## src/rtl/rom_loader_if.sv

```systemverilog
// rom_loader_if -- byte-stream and instruction-memory write bundle for rom_loader.
//
// Parameter DEPTH sets the instruction-memory depth in words, which fixes the
// write-address width AW = $clog2(DEPTH). WIDTH is the instruction width and is
// 16 bits (two stream bytes per word).
//
// Signals:
//   i_Start       single-cycle request to begin a load
//   i_Byte        received byte
//   i_Byte_Valid  i_Byte is valid this cycle
//   o_Byte_Ready  loader accepts a byte this cycle
//   o_Wr_En       instruction-memory write strobe
//   o_Wr_Addr     write address (AW bits)
//   o_Wr_Data     write data (WIDTH bits)
//   o_Cpu_Rst     active-high CPU hold-in-reset
//   o_Busy        load in progress
//   o_Done        last load completed successfully (sticky)
//   o_Error       last load failed (sticky)
//
// Modports: master = byte source / system side, slave = the loader.
interface rom_loader_if #(
  parameter int DEPTH = 2**15,
  parameter int WIDTH = 16
);
  localparam int AW = $clog2(DEPTH);

  logic             i_Start;
  logic [7:0]       i_Byte;
  logic             i_Byte_Valid;
  logic             o_Byte_Ready;
  logic             o_Wr_En;
  logic [AW-1:0]    o_Wr_Addr;
  logic [WIDTH-1:0] o_Wr_Data;
  logic             o_Cpu_Rst;
  logic             o_Busy;
  logic             o_Done;
  logic             o_Error;

  modport master (
    output i_Start, i_Byte, i_Byte_Valid,
    input  o_Byte_Ready, o_Wr_En, o_Wr_Addr, o_Wr_Data,
    input  o_Cpu_Rst, o_Busy, o_Done, o_Error
  );

  modport slave (
    input  i_Start, i_Byte, i_Byte_Valid,
    output o_Byte_Ready, o_Wr_En, o_Wr_Addr, o_Wr_Data,
    output o_Cpu_Rst, o_Busy, o_Done, o_Error
  );
endinterface

```

## src/rtl/rom_loader.sv

```systemverilog
// rom_loader -- loads a program into the Hack instruction memory from a byte stream.
//
// On i_Start the CPU is held in reset and a length-prefixed big-endian stream
// is parsed: LEN_HI, LEN_LO (word count N), then N words as HI, LO byte pairs.
// Each word is written to consecutive addresses starting at 0, after which the
// CPU is released. Until the first load the preloaded memory image runs as-is.
//
// Optional feature: define ROM_LOADER_CHECKSUM_EN to expect one trailing byte
// equal to the 8-bit sum of all data bytes; a mismatch ends the load in ERROR.
//
// Ports:
//   i_Clk    system clock, all state on the rising edge
//   i_Rst_n  asynchronous active-low reset; aborts any load and returns to IDLE
//   bus      rom_loader_if.slave: byte stream in, memory write port and status out
//
// All outputs are registered from the next-state value, so there is no
// combinational path from i_Byte_Valid to any output.
module rom_loader #(
  parameter int DEPTH = 2**15,
  parameter int WIDTH = 16
) (
  input  logic         i_Clk,
  input  logic         i_Rst_n,
  rom_loader_if.slave  bus
);
  localparam int AW = $clog2(DEPTH);
  localparam logic [16:0] DEPTH_W = 17'(DEPTH);

  typedef enum logic [3:0] {
    ST_IDLE,
    ST_LEN_HI,
    ST_LEN_LO,
    ST_DATA_HI,
    ST_DATA_LO,
    ST_WRITE,
`ifdef ROM_LOADER_CHECKSUM_EN
    ST_CHECK,
`endif
    ST_DONE,
    ST_ERROR
  } state_t;

  state_t      state;
  state_t      state_nxt;
  logic [7:0]  len_hi;
  logic [15:0] len;
  logic [15:0] len_word;
  // Word index is 16 bits so a full-depth load (N == DEPTH) still terminates.
  logic [15:0] index;
  logic        accept;
  logic        last_word;
`ifdef ROM_LOADER_CHECKSUM_EN
  logic [7:0]  sum;
`endif

  assign accept    = bus.i_Byte_Valid & bus.o_Byte_Ready;
  assign len_word  = {len_hi, bus.i_Byte};
  assign last_word = (index == len - 16'd1);

  // NOTE: every signal written here gets a default first so no latch is inferred.
  always_comb begin
    state_nxt = state;
    case (state)
      ST_IDLE, ST_DONE, ST_ERROR:
        if (bus.i_Start) state_nxt = ST_LEN_HI;
      ST_LEN_HI:
        if (accept) state_nxt = ST_LEN_LO;
      ST_LEN_LO:
        if (accept) begin
          if (len_word == 16'd0 || {1'b0, len_word} > DEPTH_W) state_nxt = ST_ERROR;
          else                                                 state_nxt = ST_DATA_HI;
        end
      ST_DATA_HI:
        if (accept) state_nxt = ST_DATA_LO;
      ST_DATA_LO:
        if (accept) state_nxt = ST_WRITE;
      ST_WRITE:
`ifdef ROM_LOADER_CHECKSUM_EN
        state_nxt = last_word ? ST_CHECK : ST_DATA_HI;
      ST_CHECK:
        if (accept) state_nxt = (bus.i_Byte == sum) ? ST_DONE : ST_ERROR;
`else
        state_nxt = last_word ? ST_DONE : ST_DATA_HI;
`endif
      default:
        state_nxt = ST_IDLE;
    endcase
  end

  // NOTE: sequential state uses non-blocking assignments so every register
  // samples pre-edge values regardless of statement order.
  always_ff @(posedge i_Clk or negedge i_Rst_n) begin
    if (!i_Rst_n) begin
      state            <= ST_IDLE;
      len_hi           <= '0;
      len              <= '0;
      index            <= '0;
      bus.o_Byte_Ready <= 1'b0;
      bus.o_Wr_En      <= 1'b0;
      bus.o_Wr_Addr    <= '0;
      bus.o_Wr_Data    <= '0;
      bus.o_Cpu_Rst    <= 1'b0;
      bus.o_Busy       <= 1'b0;
      bus.o_Done       <= 1'b0;
      bus.o_Error      <= 1'b0;
`ifdef ROM_LOADER_CHECKSUM_EN
      sum              <= '0;
`endif
    end else begin
      state <= state_nxt;

      // Status outputs are decoded from the next state and registered, so they
      // change on the same edge as the state itself.
      bus.o_Byte_Ready <= state_nxt inside {ST_LEN_HI, ST_LEN_LO, ST_DATA_HI, ST_DATA_LO
`ifdef ROM_LOADER_CHECKSUM_EN
                                            , ST_CHECK
`endif
                                           };
      bus.o_Wr_En   <= (state_nxt == ST_WRITE);
      // CPU stays held in ERROR: a failed load leaves a partial image behind.
      bus.o_Cpu_Rst <= !(state_nxt inside {ST_IDLE, ST_DONE});
      bus.o_Busy    <= !(state_nxt inside {ST_IDLE, ST_DONE, ST_ERROR});
      bus.o_Done    <= (state_nxt == ST_DONE);
      bus.o_Error   <= (state_nxt == ST_ERROR);

      // Address is captured on entry to WRITE; index only advances inside WRITE.
      if (state_nxt == ST_WRITE) bus.o_Wr_Addr <= index[AW-1:0];

      case (state)
        ST_IDLE, ST_DONE, ST_ERROR:
          if (bus.i_Start) begin
            index <= '0;
`ifdef ROM_LOADER_CHECKSUM_EN
            sum   <= '0;
`endif
          end
        ST_LEN_HI:
          if (accept) len_hi <= bus.i_Byte;
        ST_LEN_LO:
          if (accept) len <= len_word;
        ST_DATA_HI:
          if (accept) begin
            bus.o_Wr_Data[WIDTH-1:8] <= bus.i_Byte;
`ifdef ROM_LOADER_CHECKSUM_EN
            sum <= sum + bus.i_Byte;
`endif
          end
        ST_DATA_LO:
          if (accept) begin
            bus.o_Wr_Data[7:0] <= bus.i_Byte;
`ifdef ROM_LOADER_CHECKSUM_EN
            sum <= sum + bus.i_Byte;
`endif
          end
        ST_WRITE:
          if (!last_word) index <= index + 16'd1;
        default: ;
      endcase
    end
  end
endmodule

```

## src/flat_wrapper.sv

```systemverilog
// flat-port wrapper written by rule: the top's interface ports become plain ports
module rom_loader_flat 
#(
  parameter int DEPTH = 2**15,
  parameter int WIDTH = 16
)
  (i_Clk, i_Rst_n, bus_i_Start, bus_i_Byte, bus_i_Byte_Valid, bus_o_Byte_Ready, bus_o_Wr_En, bus_o_Wr_Addr, bus_o_Wr_Data, bus_o_Cpu_Rst, bus_o_Busy, bus_o_Done, bus_o_Error);
  rom_loader_if #(.DEPTH(DEPTH), .WIDTH(WIDTH)) bus_i ();
  input  logic i_Clk;
  input  logic i_Rst_n;
  input wire logic [$bits(bus_i.i_Start)-1:0] bus_i_Start;
  input wire logic [$bits(bus_i.i_Byte)-1:0] bus_i_Byte;
  input wire logic [$bits(bus_i.i_Byte_Valid)-1:0] bus_i_Byte_Valid;
  output wire logic [$bits(bus_i.o_Byte_Ready)-1:0] bus_o_Byte_Ready;
  output wire logic [$bits(bus_i.o_Wr_En)-1:0] bus_o_Wr_En;
  output wire logic [$bits(bus_i.o_Wr_Addr)-1:0] bus_o_Wr_Addr;
  output wire logic [$bits(bus_i.o_Wr_Data)-1:0] bus_o_Wr_Data;
  output wire logic [$bits(bus_i.o_Cpu_Rst)-1:0] bus_o_Cpu_Rst;
  output wire logic [$bits(bus_i.o_Busy)-1:0] bus_o_Busy;
  output wire logic [$bits(bus_i.o_Done)-1:0] bus_o_Done;
  output wire logic [$bits(bus_i.o_Error)-1:0] bus_o_Error;
  assign bus_i.i_Start = bus_i_Start;
  assign bus_i.i_Byte = bus_i_Byte;
  assign bus_i.i_Byte_Valid = bus_i_Byte_Valid;
  assign bus_o_Byte_Ready = bus_i.o_Byte_Ready;
  assign bus_o_Wr_En = bus_i.o_Wr_En;
  assign bus_o_Wr_Addr = bus_i.o_Wr_Addr;
  assign bus_o_Wr_Data = bus_i.o_Wr_Data;
  assign bus_o_Cpu_Rst = bus_i.o_Cpu_Rst;
  assign bus_o_Busy = bus_i.o_Busy;
  assign bus_o_Done = bus_i.o_Done;
  assign bus_o_Error = bus_i.o_Error;
  rom_loader #(.DEPTH(DEPTH), .WIDTH(WIDTH)) u_core (.i_Clk(i_Clk), .i_Rst_n(i_Rst_n), .bus(bus_i));
endmodule
```

## config.mk

```make
export PLATFORM = ihp-sg13g2
export DESIGN_NAME = rom_loader_flat
export DESIGN_NICKNAME = d
export VERILOG_FILES = /design/src/rtl/rom_loader_if.sv /design/src/rtl/rom_loader.sv /design/src/flat_wrapper.sv
export SDC_FILE = /design/constraint.sdc
export NUM_CORES = 1
export LEC_CHECK = 0
export BUFFER_PORTS_ARGS = -buffer_cell sg13g2_buf_2
export CORE_AREA = 18 18 146 149
export DETAILED_ROUTE_END_ITERATION = 6
export DIE_AREA = 0 0 164 167
export PLACE_DENSITY = 0.63
export SETUP_SLACK_MARGIN = 0.02
export SKIP_LAST_GASP = 1
export SYNTH_ARGS = -nofsm -noshare
export SYNTH_HDL_FRONTEND = slang
export SYNTH_SLANG_ARGS = --single-unit
export TNS_END_PERCENT = 100
```

## constraint.sdc

```tcl
create_clock -name i_Clk -period 2.5 [get_ports i_Clk]
set_input_delay 0.5 -clock i_Clk [delete_from_list [all_inputs] [get_ports i_Clk]]
set_output_delay 0.5 -clock i_Clk [all_outputs]
set_load 0.1 [all_outputs]
```

## ihp-sg13g2_excerpts/config.mk

```make
# From ihp-sg13g2/config.mk (excerpt)
# A value set with ?= is a default, which the design's own settings replace.
export DONT_USE_CELLS += \
sg13g2_lgcp_1 \
sg13g2_sighold \
sg13g2_slgcp_1 \
sg13g2_dfrbp_2
export MIN_ROUTING_LAYER    ?= Metal2
export MAX_ROUTING_LAYER    ?= Metal5
```

## ihp-sg13g2_excerpts/tech.lef

```lef
# From ihp-sg13g2/lef/sg13g2_tech.lef (excerpt)
LAYER Metal1
  TYPE ROUTING ;
  DIRECTION HORIZONTAL ;
  PITCH 0.42 ;
  WIDTH 0.16 ;
END Metal1
LAYER Metal2
  TYPE ROUTING ;
  DIRECTION VERTICAL ;
  PITCH 0.48 ;
  WIDTH 0.20 ;
END Metal2
LAYER Metal3
  TYPE ROUTING ;
  DIRECTION HORIZONTAL ;
  PITCH 0.42 ;
  WIDTH 0.20 ;
END Metal3
LAYER Metal4
  TYPE ROUTING ;
  DIRECTION VERTICAL ;
  PITCH 0.48 ;
  WIDTH 0.20 ;
END Metal4
LAYER Metal5
  TYPE ROUTING ;
  DIRECTION HORIZONTAL ;
  PITCH 0.42 ;
  WIDTH 0.20 ;
END Metal5
# From ihp-sg13g2/lef/sg13g2_stdcell.lef (excerpt)
SITE CoreSite
  CLASS CORE ;
  SIZE 0.48 BY 3.78 ;
END CoreSite
```

## ihp-sg13g2_excerpts/setRC.tcl

```tcl
# From ihp-sg13g2/setRC.tcl (excerpt)
# kohm/um and pF/um, for estimates until the routed wires are extracted.
set_layer_rc -layer Metal2 -resistance 2.53519E-03 -capacitance 1.69121E-04
set_layer_rc -layer Metal3 -resistance 1.54329E-03 -capacitance 1.82832E-04
set_layer_rc -layer Metal4 -resistance 6.31424E-04 -capacitance 1.66454E-04
set_layer_rc -layer Metal5 -resistance 6.84051E-04 -capacitance 8.57431E-05
set_wire_rc -signal -resistance 2.07259E-03 -capacitance 1.73072E-04
set_wire_rc -clock -resistance 2.48603E-03 -capacitance 1.44812E-04
```

## ihp-sg13g2_excerpts/cells.lib

```liberty
/* An excerpt, not the whole library; the values are those that the flow read. It holds, for a
   selection of cell families, the type with the most instances after synthesis (run 1). Some cells
   of the worst setup path after layout (run 1) are included. Some of that path's arcs have their
   delay table, with only the index points near the path's slews and loads. Other cells, attributes
   and tables are omitted. */
/* ihp-sg13g2/lib/sg13g2_stdcell_typ_1p20V_25C.lib */
library (sg13g2_stdcell_typ_1p20V_25C) {
  delay_model : table_lookup;
  capacitive_load_unit (1,pf);
  leakage_power_unit : "1pW";
  time_unit : "1ns";
  voltage_unit : "1V";
  input_threshold_pct_fall : 50;
  input_threshold_pct_rise : 50;
  nom_temperature : 25;
  nom_voltage : 1.2;
  output_threshold_pct_fall : 50;
  output_threshold_pct_rise : 50;
  slew_lower_threshold_pct_fall : 20;
  slew_lower_threshold_pct_rise : 20;
  slew_upper_threshold_pct_fall : 80;
  slew_upper_threshold_pct_rise : 80;
  operating_conditions (sg13g2_stdcell_typ_1p20V_25C) {
    process : 1;
    temperature : 25;
    voltage : 1.2;
  }
  lu_table_template (TIMING_DELAY_7x7ds1) {
    variable_1 : input_net_transition;
    variable_2 : total_output_net_capacitance;
  }
  cell (sg13g2_buf_1) {
    area : 7.2576;
    pin (X) {
      direction : "output";
      function : "A";
      max_capacitance : 0.3;
      timing () {
        related_pin : "A";
        timing_sense : positive_unate;
        timing_type : combinational;
        cell_rise (TIMING_DELAY_7x7ds1) {
          index_1 ("0.174, 0.3294, 0.6408, 1.263");
          index_2 ("0.0234, 0.039");
          values ( \
            "0.170779, 0.214343", \
            "0.202704, 0.246186", \
            "0.249008, 0.292117", \
            "0.315172, 0.358203" \
          );
        }
      }
    }
    pin (A) {
      direction : "input";
      capacitance : 0.00226339;
    }
  }
  cell (sg13g2_dfrbpq_1) {
    area : 48.9888;
    cell_leakage_power : 510.516;
    pin (Q) {
      direction : "output";
      function : "IQ";
      max_capacitance : 0.3;
      timing () {
        related_pin : "CLK";
        timing_sense : non_unate;
        timing_type : rising_edge;
        cell_fall (TIMING_DELAY_7x7ds1) {
          index_1 ("0.0186, 0.0966, 0.174");
          index_2 ("0.0234, 0.039");
          values ( \
            "0.209118, 0.243731", \
            "0.246853, 0.281603", \
            "0.272107, 0.306819" \
          );
        }
      }
    }
    pin (CLK) {
      direction : "input";
      capacitance : 0.00276968;
    }
    pin (D) {
      direction : "input";
      capacitance : 0.00141962;
    }
    pin (RESET_B) {
      direction : "input";
      capacitance : 0.00508666;
    }
    ff (IQ,IQN) {
      clear : "RESET_B'";
      clocked_on : "CLK";
      next_state : "D";
    }
  }
  cell (sg13g2_mux2_1) {
    area : 18.144;
    cell_leakage_power : 246.339;
    pin (X) {
      direction : "output";
      function : "(!S*A0)+(S*A1)";
      max_capacitance : 0.3;
    }
    pin (A0) {
      direction : "input";
      capacitance : 0.00278055;
    }
    pin (A1) {
      direction : "input";
      capacitance : 0.00288461;
    }
    pin (S) {
      direction : "input";
      capacitance : 0.00505031;
    }
  }
  cell (sg13g2_nand3_1) {
    area : 9.072;
    pin (Y) {
      direction : "output";
      function : "!(A*B*C)";
      max_capacitance : 0.3;
      timing () {
        related_pin : "C";
        timing_sense : negative_unate;
        timing_type : combinational;
        cell_fall (TIMING_DELAY_7x7ds1) {
          index_1 ("0.0186, 0.0966");
          index_2 ("0.001, 0.0234");
          values ( \
            "0.0571511, 0.192513", \
            "0.0828929, 0.223763" \
          );
        }
      }
    }
    pin (A) {
      direction : "input";
      capacitance : 0.00287977;
    }
    pin (B) {
      direction : "input";
      capacitance : 0.00300949;
    }
    pin (C) {
      direction : "input";
      capacitance : 0.00297917;
    }
  }
  cell (sg13g2_nor2_2) {
    area : 10.8864;
    pin (Y) {
      direction : "output";
      function : "!(A+B)";
      max_capacitance : 0.3;
      timing () {
        related_pin : "B";
        timing_sense : negative_unate;
        timing_type : combinational;
        cell_fall (TIMING_DELAY_7x7ds1) {
          index_1 ("0.0966, 0.174");
          index_2 ("0.001, 0.0234");
          values ( \
            "0.0386333, 0.0870498", \
            "0.0485818, 0.112864" \
          );
        }
      }
    }
    pin (A) {
      direction : "input";
      capacitance : 0.00580332;
    }
    pin (B) {
      direction : "input";
      capacitance : 0.00560432;
    }
  }
  cell (sg13g2_nor4_2) {
    area : 21.7728;
    pin (Y) {
      direction : "output";
      function : "!(A+B+C+D)";
      max_capacitance : 0.6;
      timing () {
        related_pin : "B";
        timing_sense : negative_unate;
        timing_type : combinational;
        cell_rise (TIMING_DELAY_7x7ds1) {
          index_1 ("0.0186, 0.0966");
          index_2 ("0.001, 0.0468, 0.078");
          values ( \
            "0.106402, 0.381209, 0.565723", \
            "0.131772, 0.407908, 0.592791" \
          );
        }
      }
    }
    pin (A) {
      direction : "input";
      capacitance : 0.00575888;
    }
    pin (B) {
      direction : "input";
      capacitance : 0.00571716;
    }
    pin (C) {
      direction : "input";
      capacitance : 0.00567206;
    }
    pin (D) {
      direction : "input";
      capacitance : 0.00553397;
    }
  }
  cell (sg13g2_o21ai_1) {
    area : 9.072;
    cell_leakage_power : 126.64;
    pin (Y) {
      direction : "output";
      function : "!((A1+A2)*B1)";
      max_capacitance : 0.3;
      timing () {
        related_pin : "A1";
        timing_sense : negative_unate;
        timing_type : combinational;
        cell_rise (TIMING_DELAY_7x7ds1) {
          index_1 ("0.174, 0.3294");
          index_2 ("0.001, 0.0234, 0.039, 0.0648");
          values ( \
            "0.113884, 0.283765, 0.391799, 0.569293", \
            "0.14018, 0.334521, 0.447091, 0.626565" \
          );
        }
      }
    }
    pin (A1) {
      direction : "input";
      capacitance : 0.00337155;
    }
    pin (A2) {
      direction : "input";
      capacitance : 0.0033406;
    }
    pin (B1) {
      direction : "input";
      capacitance : 0.00320963;
    }
  }
  cell (sg13g2_or4_1) {
    area : 14.5152;
    pin (X) {
      direction : "output";
      function : "(A+B+C+D)";
      max_capacitance : 0.3;
      timing () {
        related_pin : "C";
        timing_sense : positive_unate;
        timing_type : combinational;
        cell_fall (TIMING_DELAY_7x7ds1) {
          index_1 ("0.0966, 0.174");
          index_2 ("0.001, 0.0234, 0.039");
          values ( \
            "0.191865, 0.279143, 0.320768", \
            "0.213231, 0.301363, 0.343039" \
          );
        }
      }
    }
    pin (A) {
      direction : "input";
      capacitance : 0.00258785;
    }
    pin (B) {
      direction : "input";
      capacitance : 0.00249715;
    }
    pin (C) {
      direction : "input";
      capacitance : 0.00246439;
    }
    pin (D) {
      direction : "input";
      capacitance : 0.00238229;
    }
  }
}
```

# == After elaboration in Yosys (flattened, before gate mapping) ==
# Cells that the tools add are included.
# totals
inputBits,12
output_inout_bits,37
word_cells,61
regBits,81
# op_classes
mux,11
bitwise_logic,1
reduce_logical,16
n_addsub,2
n_eq_ne,17
n_lt_le_gt_ge,1
# op_table
op,n
$eq A4 B3 Y1 const B,8
$mux W16,2
$pmux W16 S2,1
$pmux W4 S6,1
$mux W4,5
$add A16 B1 Y16 const B,1
$eq A16 B16 Y1,1
$eq A4 B2 Y1 const B,4
$gt A16 B16 Y1 const B,1
$logic_not A16 Y1,1
$sub A16 B1 Y16 const B,1
$eq A4 B1 Y1 const B,2
$logic_not A4 Y1,2
$reduce_and A2 Y1,4
$mux W3,2
$ne A2 B2 Y1 const B,2
$reduce_bool A2 Y1,2
$reduce_bool A4 Y1,1
$reduce_and A3 Y1,1
$reduce_bool A3 Y1,1
$reduce_or A3 Y1,1
$logic_not A1 Y1,2
$and A1 B1 Y1,1
$logic_or A1 B1 Y1,1

# == Logic depth before layout (Yosys ltp) ==
# Gate-level depths: netlist (run 1).
# depth
ltp_word,8
ltp_mapped,10
mapped_depth_nobuf,8

# == Least setup slack after synthesis (run 1) ==
# OpenSTA, ideal clock, no wires.
# synth_timing
kind,reg2reg
from,"reg, netlist name u_core.bus.o_Byte_Ready"
to,reg u_core.len[1]
slack_ps,821
path_buffers,2
required_ps,2378
t_arrival_ps,1557
stages_incl_launch_ff,8
setup_time_ps,122
period_less_slack_ps,1679
cell_sequence,dfrbpq_1 nand2_1 nor2_1 and2_1 nor2b_1 buf_1 buf_1 mux2_1
# synth_via
elab_chain_len,2
# synth_rtl
element,line,text
$and A1 B1 Y1,rom_loader.sv:56,assign accept = bus.i_Byte_Valid & bus.o_Byte_Ready;
$reduce_and A2 Y1 (no source line),n/a,
"end signal, assigned",rom_loader.sv:140,if (accept) len <= len_word;
"end, declared",rom_loader.sv:46,logic [15:0] len;
# Every way passes these cells.
# A chain may end at the register's enable or synchronous reset.

# == Worst setup path after layout (run 1) ==
# layout_timing
from,reg u_core.len[0]
to,reg u_core.index[1]
# layout_via
elab_chain_len,4
# layout_rtl
element,line,text
$sub A16 B1 Y16,rom_loader.sv:58,assign last_word = (index == len - 16'd1);
$eq A16 B16 Y1,rom_loader.sv:58,
$ne A2 B2 Y1 (no source line),n/a,
$reduce_and A3 Y1 (no source line),n/a,
"end signal, assigned",rom_loader.sv:156,if (!last_word) index <= index + 16'd1;
"end, declared",rom_loader.sv:49,logic [15:0] index;
# Every way passes these cells.

# == The excerpt's cells in the synthesized netlist (run 1) ==
# synth_cells_by_type
lib_cell,n,area_um2
dfrbpq_1,80,3919.1
mux2_1,51,925.3
o21ai_1,31,281.2
nand3_1,12,108.9
buf_1,11,79.8
or4_1,9,130.6
nor4_2,2,43.5
nor2_2,2,21.8
other types (23),168,1636.5
all cells,366,7146.8

# == Cell delays on the worst setup path of the routed design (run 1) ==
# Loads are pin plus wire capacitance. Wire resistance can move a delay away from a plain table lookup.
# layout_launch
kind,reg2reg
launch_clock_arrival_ns,0.3306
# layout_path_arcs
lib_cell,pins,edges,input_wire_delay_ns,input_transition_ns,load_pF,cell_delay_ns,t_out_ns
dfrbpq_1,CLK->Q,rise->fall,0.0000,0.0336,0.0278,0.2261,0.5567
nor3_2,A->Y,fall->rise,0.0002,0.0909,0.0314,0.2302,0.7871
nand3_1,A->Y,rise->fall,0.0005,0.2267,0.0146,0.2015,0.9891
or4_1,C->X,fall->fall,0.0001,0.1692,0.0034,0.2214,1.2106
nand4_1,D->Y,fall->rise,0.0000,0.0442,0.0035,0.0529,1.2635
nand3_1,C->Y,rise->fall,0.0000,0.0511,0.0199,0.1838,1.4473
o21ai_1,A1->Y,fall->rise,0.0002,0.1843,0.0307,0.3374,1.7849
buf_1,A->X,rise->rise,0.0002,0.3420,0.0378,0.2441,2.0292
nor2_2,B->Y,rise->fall,0.0009,0.1604,0.0147,0.0844,2.1145
nor4_2,B->Y,fall->rise,0.0002,0.0576,0.0052,0.1444,2.2590
# layout_capture
t_arrival_ns,2.2591
required_ns,2.6893
slack_ns,0.4302

==> results of run 1 <==
per-layer routing:
metal,global-route usage,vias to the layer above,share of wire
Metal3,0.104,44,0.46
Metal1,-,1547,-
Metal4,0.000815,0,0.021
Metal2,0.150,1326,0.52
Metal5,0,-,0
stage by stage:
stage | setup slack, ps | util | power [mW] | instance area [um2]
after global routing | 271 | 0.492 | 5.46 | 8080
final | 430 | 0.492 | 5.22 | 8080
after global placement | 596 | 0.469 | 4.42 | 7690
after CTS | 473 | 0.492 | 5.25 | 8080
after floorplan | 821 | - | 4.05 | 7150
after detailed placement | 483 | 0.469 | 4.45 | 7690
kinds of logic (layout without fill, tap and decap cells):
group,count (synthesis),count (layout),synth area share
buf+inv,25,105,0.0228
flops,80,80,0.548
mux,51,51,0.129
xor+xnor,14,14,0.0284
simple gates,142,142,0.198
compound gates,54,54,0.0734
layout by cell type (no fill, tap or decap), types with 4 or more instances in the layout:
cell / count
nand2_1: 29
nand3b_1: 6
nand4_1: 12
mux2_1: 51
a21o_1: 8
or2_1: 4
buf_8: 16
buf_2: 49
nor2_1: 11
nor3_1: 8
o21ai_1: 31
dfrbpq_1: 80
and2_1: 8
xnor2_1: 10
or3_1: 5
a21oi_1: 12
inv_1: 12
nor4_1: 11
nor2b_1: 11
buf_1: 27
xor2_1: 4
nand3_1: 12
or4_1: 9
worst max-delay path, stage by stage (launching register included):
cell      delay (ps)
dfrbpq_1         230
nor3_2           230
nand3_1          200
or4_1            220
nand4_1           50
nand3_1          180
o21ai_1          340
buf_1            240
nor2_2            80
nor4_2           140
worst max-delay path by stage:
stage | slack, ps | to | cells past startpoint
floorplan | 820 | u_core.len[1]$_DFFE_PN0P_ | 7
global placement | 600 | u_core.index[1]$_DFFE_PN0P_ | 9
detailed placement | 480 | u_core.index[1]$_DFFE_PN0P_ | 9
CTS | 470 | u_core.index[1]$_DFFE_PN0P_ | 9
global route | 270 | u_core.index[1]$_DFFE_PN0P_ | 9
finish | 430 | u_core.index[1]$_DFFE_PN0P_ | 9
area by class of cell:
cell class | instances | area, um2
clock buffer | 17 | 392
fill | 921 | 8330
inverter | 12 | 65.3
multi-input combinational | 261 | 3060
sequential | 80 | 3920
timing repair buffer | 76 | 640
power breakdown:
group | total [mW] | internal (mW) | switching (mW)
Combinational | 1.80 | 0.566 | 1.24
Clock | 0.802 | 0.482 | 0.320
Sequential | 2.61 | 2.38 | 0.236
Total | 5.22 | 3.43 | 1.79
flip-flops by register name, indices dropped and copies added (netlist names):
register	cells
u_core.index	16
u_core.bus.o_Byte_Ready	1
u_core.bus.o_Done	1
u_core.bus.o_Wr_En	1
u_core.state	3
u_core.len	16
u_core.bus.o_Wr_Addr	15
u_core.bus.o_Wr_Data	16
u_core.len_hi	8
u_core.bus.o_Error	1
u_core.bus.o_Busy	1
u_core.bus.o_Cpu_Rst	1
==> impl_metrics.tcl, run 1 <==
set metrics [dict create \
    dieArea_mm2 0.0274 \
    synth_nets 378 \
    tap_cells 0 \
    finalClockSkew_ps 4.04 \
    peakVddDrop_mv 4.57 \
    required_ps 2690 \
    holdPathStages 2 \
    metal3_length_mm 5.57 \
    clock_latency_ps 330 \
    port-buffer-count 48 \
    drive_above_1_share 0.168 \
    postRouteAntennaNets 0 \
    rr_endpoint "u_core.index[1]$_DFFE_PN0P_" \
    dp_hpwl_mm 9.44 \
    drv_fanout 1 \
    slew_headroom 0.846 \
    cts_max_level 4 \
    slew_viol_final 0 \
    cp_max_fo 8 \
    cts_buffers 17 \
    worst_pin_slew_ps 386 \
    finalCritPeriodShare 0.828 \
    vias 2917 \
    avgRoutedWirePerCell_um 27.2 \
    rr_startpoint "u_core.len[0]$_DFFE_PN0P_" \
    seq_area_frac_synth 0.548 \
    period_minus_slack_ps 2070 \
    cts_tree "done" \
    drt-metal2-wl_mm 6.32 \
    ctsHoldBuffers 0 \
    grt_pass1_vias 3062 \
    syn_avg_cell_area_um2 19.5 \
    hold_ws_ps 284 \
    diodes 0 \
    run_status "finished with violations" \
    stdcell_count 446 \
    wl_metal4_um 258 \
    power_density_mw_per_mm2 646 \
    rsz0062_at_grt "no" \
    num_rows 34 \
    hold_class "reg -> reg" \
    p_leak_nw 566 \
    fmax_mhz 483 \
    cp-end-kind "register" \
    finalSetupViolCount 0 \
    finalWirelength_mm 12.1 \
    syn_to_final_growth_pct 13.1 \
    grt_max_degree 17 \
    dr.pass1.iters 4 \
    synth_seq_cells 80 \
    placed_cells 429 \
    synth_area_leaders "dfrbpq_1, mux2_1, o21ai_1" \
    worstPathArrival_ps 2260 \
    place_congestion 0.497 \
    netlist_instances 366 \
    clkTransAtPathRegs_ps 30 \
    clock_path_buffers 2 \
    synth_most_common_cell "dfrbpq_1" \
    violations "max-fanout violations" \
    grtUsageTotal 0.0629 \
    synth_top_area_cell "dfrbpq_1" \
    route.detailed.drc 0 \
    design.core.area_mm2 0.0164 \
    postCtsSetupRepairBufs 0 \
    syn_area_mm2 0.00715 \
    hold_viol 0 \
    r2r_cells 9 \
    critPathLaunch "u_core.len[0]$_DFFE_PN0P_" \
    cap_violations 0 \
    hold_path_end "u_core.bus.o_Wr_Addr[7]$_DFFE_PN0P_" \
    cp-start-kind "register" \
    overflow 0 \
    clock-root-buffer "buf_4" \
    regToRegSetupSlack_ps 430 \
    start_util 0.436 \
    die_w_um 164 \
    synth_common_cells "dfrbpq_1, mux2_1, o21ai_1, nand2_1" \
    path_class "reg -> reg" \
    hold_start "u_core.bus.o_Wr_Addr[7]$_DFFE_PN0P_" \
    ys_types 31 \
    antenna_found_initial 0 \
    io_pins 49 \
    final_net_count 460 \
    clock_sinks 80 \
    synth_top_area_frac 0.548 \
    via_per_inst 6.54 \
    tns_ps 0 \
    cts.repair.resized 0 \
    grt_pass1_wl_mm 19.5 \
    drt_iter0_markers 186 \
    ys.flop_type "dfrbpq_1" \
    die_y_um 167 \
    synth_warnings 1 \
]
(Power assumes the default switching activity.)
==> inputs of run 2 (changes only) <==
- PLACE_DENSITY: 0.63 -> 0.66
- clock period: 2.5 -> 1.66 ns (I/O delays scaled with it)
==> impl_metrics.tcl, run 2 (same netlist as run 1, synthesis figures left out) <==
set metrics [dict create \
    r2r_cells 12 \
    fmax_mhz 632 \
    dr.max_layer_used "Metal4" \
    metal3_length_mm 5.87 \
    place_congestion 0.490 \
    drv_fanout 1 \
    io_pins 49 \
    finalSetupViolCount 0 \
    worst_pin_slew_ps 269 \
    multi_input_area_mm2 0.00310 \
    clock_path_buffers 2 \
    clock-root-buffer "buf_4" \
    cts_buffers 17 \
    seqCellArea_mm2 0.00393 \
    avgRoutedWirePerCell_um 26.3 \
    overflow 0 \
    grt_pass1_wl_mm 20.5 \
    tns_ps 0 \
    mostFrequentLayoutCells "dfrbpq_1, buf_1, buf_2, mux2_1, o21ai_1" \
    finalCritPeriodShare 0.954 \
    finalClockSkew_ps 2.91 \
    clock_sinks 80 \
    dp_hpwl_mm 10.2 \
    num_rows 34 \
    cp-end-kind "register" \
    drt-metal2-wl_mm 6.99 \
    wl_metal4_um 240 \
    finalWirelength_mm 13.1 \
    rr_startpoint "u_core.len[2]$_DFFE_PN0P_" \
    drive_above_1_share 0.196 \
    ctsHoldBuffers 0 \
    cp-start-kind "register" \
    port-buffer-count 48 \
    clkTransAtPathRegs_ps 30 \
    cts_tree "done" \
    cap_violations 0 \
    nFillCells 928 \
    required_ps 1870 \
    slew_viol_final 0 \
    dieArea_mm2 0.0274 \
    critical_path.slowest_cell "dfrbpq_2" \
    run_status "finished with violations" \
    final_net_count 498 \
    critPathLaunch "u_core.len[2]$_DFFE_PN0P_" \
    rr_endpoint "u_core.index[9]$_DFFE_PN0P_" \
    p_leak_nw 537 \
    via_per_inst 6.20 \
    diodes 0 \
    drt_iter0_markers 158 \
    path_class "reg -> reg" \
    syn_to_final_growth_pct 19.8 \
    hold_ws_ps 212 \
    dr.pass1.iters 4 \
    grt_pass1_vias 3194 \
    start_util 0.436 \
    hold_viol 0 \
    power_density_mw_per_mm2 955 \
    final_common_cell "dfrbpq_1" \
    top_regs "u_core.bus.o_Wr_Data (16), u_core.index (16), u_core.len (16)" \
    postRouteAntennaNets 0 \
    die_y_um 167 \
    violations "max-fanout violations" \
    vias 3092 \
    cp_max_fo 8 \
    die_w_um 164 \
    clock_latency_ps 330 \
    worstPathArrival_ps 1790 \
    critPathMaxStageDelay_ps 200 \
    route.detailed.drc 0 \
    endpoint "u_core.index[9]$_DFFE_PN0P_" \
    path_cells "nor3_2, buf_2, nand3_1, buf_1, nand4_1, nand4_1, nand3_1, o21ai_1, buf_4, buf_8, or4_1, a21oi_1" \
    rsz0062_at_grt "yes" \
    cts_max_level 4 \
    antenna_found_initial 0 \
    design.core.area_mm2 0.0164 \
    period_minus_slack_ps 1580 \
    fin_total_pwr_mw 8.18 \
    tap_cells 0 \
    slew_headroom 0.893 \
    grt_max_degree 17 \
    regToRegSetupSlack_ps 80 \
    grtUsageTotal 0.0660 \
    hold_class "in -> reg" \
    peakVddDrop_mv 6.03 \
]
-- run 2: through the flow --
| step | utilization | instance area, um2 | std cells | setup WS, ps |
|---|---|---|---|---|
| floorplan | - | 7150 | 366 | 110 |
| global placement | 0.482 | 7920 | 456 | 13.0 |
| global route | 0.522 | 8560 | 499 | -11.6 |
| detailed placement | 0.482 | 7920 | 456 | 5.75 |
| CTS | 0.514 | 8430 | 488 | 37.8 |
| finish | 0.522 | 8560 | 499 | 76.9 |
-- run 2: routing by layer --
metal / up-vias / GRT usage
Metal3: 48 / 0.109
Metal4: 0 / 0.000326
Metal5: - / 0
Metal2: 1406 / 0.160
Metal1: 1638 / -
-- run 2: timing repair --
item | CTS | global route
setup buffers | 0 | 11
gates cloned | 0 | 0
setup endpoints to repair | 4 | 16
pin swaps | 0 | 16
resized for setup | 2 | 14
-- run 2: cell type report --
| cell class | count | area share |
|---|---|---|
| flip-flops and latches | 80 | 0.459 |
| repair buffers | 114 | 0.112 |
| multi-input cells | 261 | 0.363 |
| clock buffers | 32 | 0.0585 |
| inverters | 12 | 0.00763 |
-- run 2: power by group --
group	total, mW	internal, mW	switching (mW)
Combinational	2.96	0.956	2.00
Clock	1.33	0.827	0.507
Sequential	3.89	3.59	0.297
-- run 2: worst max-delay path, delay by kind of cell (launching register included) --
kind | cells | cell delay [ps]
compound gates | 2 | 170
buf+inv | 4 | 420
simple gates | 6 | 660
flops | 1 | 200
-- run 2: worst min path at each step --
stage | start | endpoint | slack [ps] | cells past startpoint
6_report | bus_i_Byte[3] | u_core.len[3]$_DFFE_PN0P_ | 210 | 3
3_3_place_gp | u_core.bus.o_Wr_Addr[3]$_DFFE_PN0P_ | u_core.bus.o_Wr_Addr[3]$_DFFE_PN0P_ | 270 | 2
5_1_grt | bus_i_Byte[3] | u_core.len[3]$_DFFE_PN0P_ | 190 | 3
3_5_place_dp | u_core.bus.o_Wr_Addr[5]$_DFFE_PN0P_ | u_core.bus.o_Wr_Addr[5]$_DFFE_PN0P_ | 280 | 2
2_1_floorplan | u_core.len_hi[6]$_DFFE_PN0P_ | u_core.len[14]$_DFFE_PN0P_ | 270 | 2
4_1_cts | bus_i_Byte[3] | u_core.len[3]$_DFFE_PN0P_ | 200 | 3
==> inputs of run 3 (changes only) <==
--- a/config.mk
+++ b/config.mk
@@ -8,6 +8,6 @@
 export BUFFER_PORTS_ARGS = -buffer_cell sg13g2_buf_2
-export CORE_AREA = 18 18 146 149
+export CORE_AREA = 18 18 137 140
 export DETAILED_ROUTE_END_ITERATION = 6
-export DIE_AREA = 0 0 164 167
-export PLACE_DENSITY = 0.66
+export DIE_AREA = 0 0 155 158
+export PLACE_DENSITY = 0.75
 export SETUP_SLACK_MARGIN = 0.02
--- a/constraint.sdc
+++ b/constraint.sdc
@@ -3,2 +3,2 @@
 set_output_delay 0.332 -clock i_Clk [all_outputs]
-set_load 0.1 [all_outputs]
+set_load 0.02 [all_outputs]
==> impl_metrics.tcl, run 3 (same netlist as run 1, synthesis figures left out) <==
set metrics [dict create \
    dieArea_mm2 0.0245 \
    multi_input_area_mm2 0.00312 \
    clkTransAtPathRegs_ps 30 \
    start_util 0.498 \
    clock_sinks 80 \
    nFillCells 751 \
    rsz0062_at_grt "yes" \
    clock_latency_ps 340 \
    place_congestion 0.487 \
    finalCritPeriodShare 0.990 \
    grt_pass1_wl_mm 20.1 \
    peakVddDrop_mv 10.1 \
    fin_total_pwr_mw 7.03 \
    power_density_mw_per_mm2 827 \
    drv_fanout 1 \
    num_rows 32 \
    grt_max_degree 17 \
    dr.pass1.iters 4 \
    avgRoutedWirePerCell_um 26.4 \
    cp-end-kind "register" \
    finalClockSkew_ps 7.72 \
    worstPathArrival_ps 1860 \
    ctsHoldBuffers 0 \
    final_common_cell "dfrbpq_1" \
    via_per_inst 6.41 \
    top_regs "u_core.bus.o_Wr_Data (16), u_core.index (16), u_core.len (16)" \
    die_y_um 158 \
    cp-start-kind "register" \
    final_util 0.593 \
    path_class "reg -> reg" \
    slew_viol_final 0 \
    diodes 0 \
    hold_class "in -> reg" \
    slew_headroom 0.877 \
    period_minus_slack_ps 1640 \
    drt_iter0_markers 154 \
    overflow 0 \
    clock-root-buffer "buf_4" \
    tap_cells 0 \
    violations "max-fanout violations" \
    cp_max_fo 5 \
    run_status "finished with violations" \
    worst_pin_slew_ps 308 \
    p_leak_nw 414 \
    seqCellArea_mm2 0.00393 \
    finalWirelength_mm 13.0 \
    cts_max_level 4 \
    cap_violations 0 \
    postRouteAntennaNets 0 \
    antenna_found_initial 0 \
    drive_above_1_share 0.209 \
    clock_path_buffers 2 \
    port-buffer-count 48 \
    finalSetupViolCount 0 \
    route.detailed.drc 0 \
    dp_hpwl_mm 10.0 \
    required_ps 1870 \
    fmax_mhz 608 \
    hold_viol 0 \
    cts_tree "done" \
    final_net_count 506 \
    design.core.area_mm2 0.0143 \
    cts_buffers 17 \
    io_pins 49 \
    mostFrequentLayoutCells "dfrbpq_1, buf_2, buf_1, mux2_1, o21ai_1" \
    vias 3155 \
    grtUsageTotal 0.0742 \
    syn_to_final_growth_pct 19.0 \
    grt_pass1_vias 3134 \
    die_w_um 155 \
]
==> run 3: cell type report <==
class,instances,area share
multi-input combinational,261,0.366
sequential,80,0.462
clock buffer,17,0.0461
inverter,12,0.00768
timing repair buffer,122,0.118
==> run 3: timing repair <==
item / 4_1_cts / 5_1_grt
setup buffers: 0 / 17
setup endpoints to repair: 4 / 20
resized for setup: 1 / 19
pin swaps: 2 / 30
==> run 3: worst paths after layout <==
check	start	to	slack (ps)	cells past startpoint
worst max-delay path	u_core.len[8]$_DFFE_PN0P_	u_core.index[14]$_DFFE_PN0P_	20	12
worst min-delay path	bus_i_Byte[3]	u_core.len[3]$_DFFE_PN0P_	200	3
worst max register to register	u_core.len[8]$_DFFE_PN0P_	u_core.index[14]$_DFFE_PN0P_	20	12
worst min register to register	u_core.bus.o_Wr_Addr[3]$_DFFE_PN0P_	u_core.bus.o_Wr_Addr[3]$_DFFE_PN0P_	280	2
max in group asynchronous	i_Rst_n	u_core.bus.o_Wr_Addr[8]$_DFFE_PN0P_	930	3
min in group asynchronous	i_Rst_n	u_core.bus.o_Wr_Data[15]$_DFFE_PN0P_	230	1
==> run 3: per-stage QoR <==
stage / TNS, ps / hold slack (ps) / worst slack [ps] / instance area, um2 / std cells
after floorplan: 0 / 273 / 110 / 7150 / 366
after global placement: 0 / 273 / 12.4 / 7930 / 460
after detailed placement: -15.7 / 275 / -13.7 / 7930 / 460
after CTS: 0 / 194 / 25.6 / 8320 / 477
after global routing: -755 / 161 / -67.1 / 8500 / 492
final: 0 / 198 / 16.4 / 8500 / 492
==> run 3: layer usage <==
layer   track usage  part of all wire  wire length [um]
Metal3        0.113              0.43              5650
Metal5            0                 0                 0
Metal2        0.194              0.53              6900
Metal4            0             0.035               456
==> run 3: critical path, cell delays in order, from the launching register on <==
cell      delay, ps
dfrbpq_2        200
nor4_2          220
nand4_1         220
buf_1           120
nand4_1          60
nand3_1          80
nand3_1          70
buf_1            80
buf_2            80
nor2_2           50
buf_2           100
or4_1           200
o21ai_1          40
==> run 3: report_power, final <==
group	switching, mW	total, mW	internal (mW)
clock	0.481	1.21	0.726
sequential	0.294	3.89	3.59
combinational	0.981	1.94	0.955
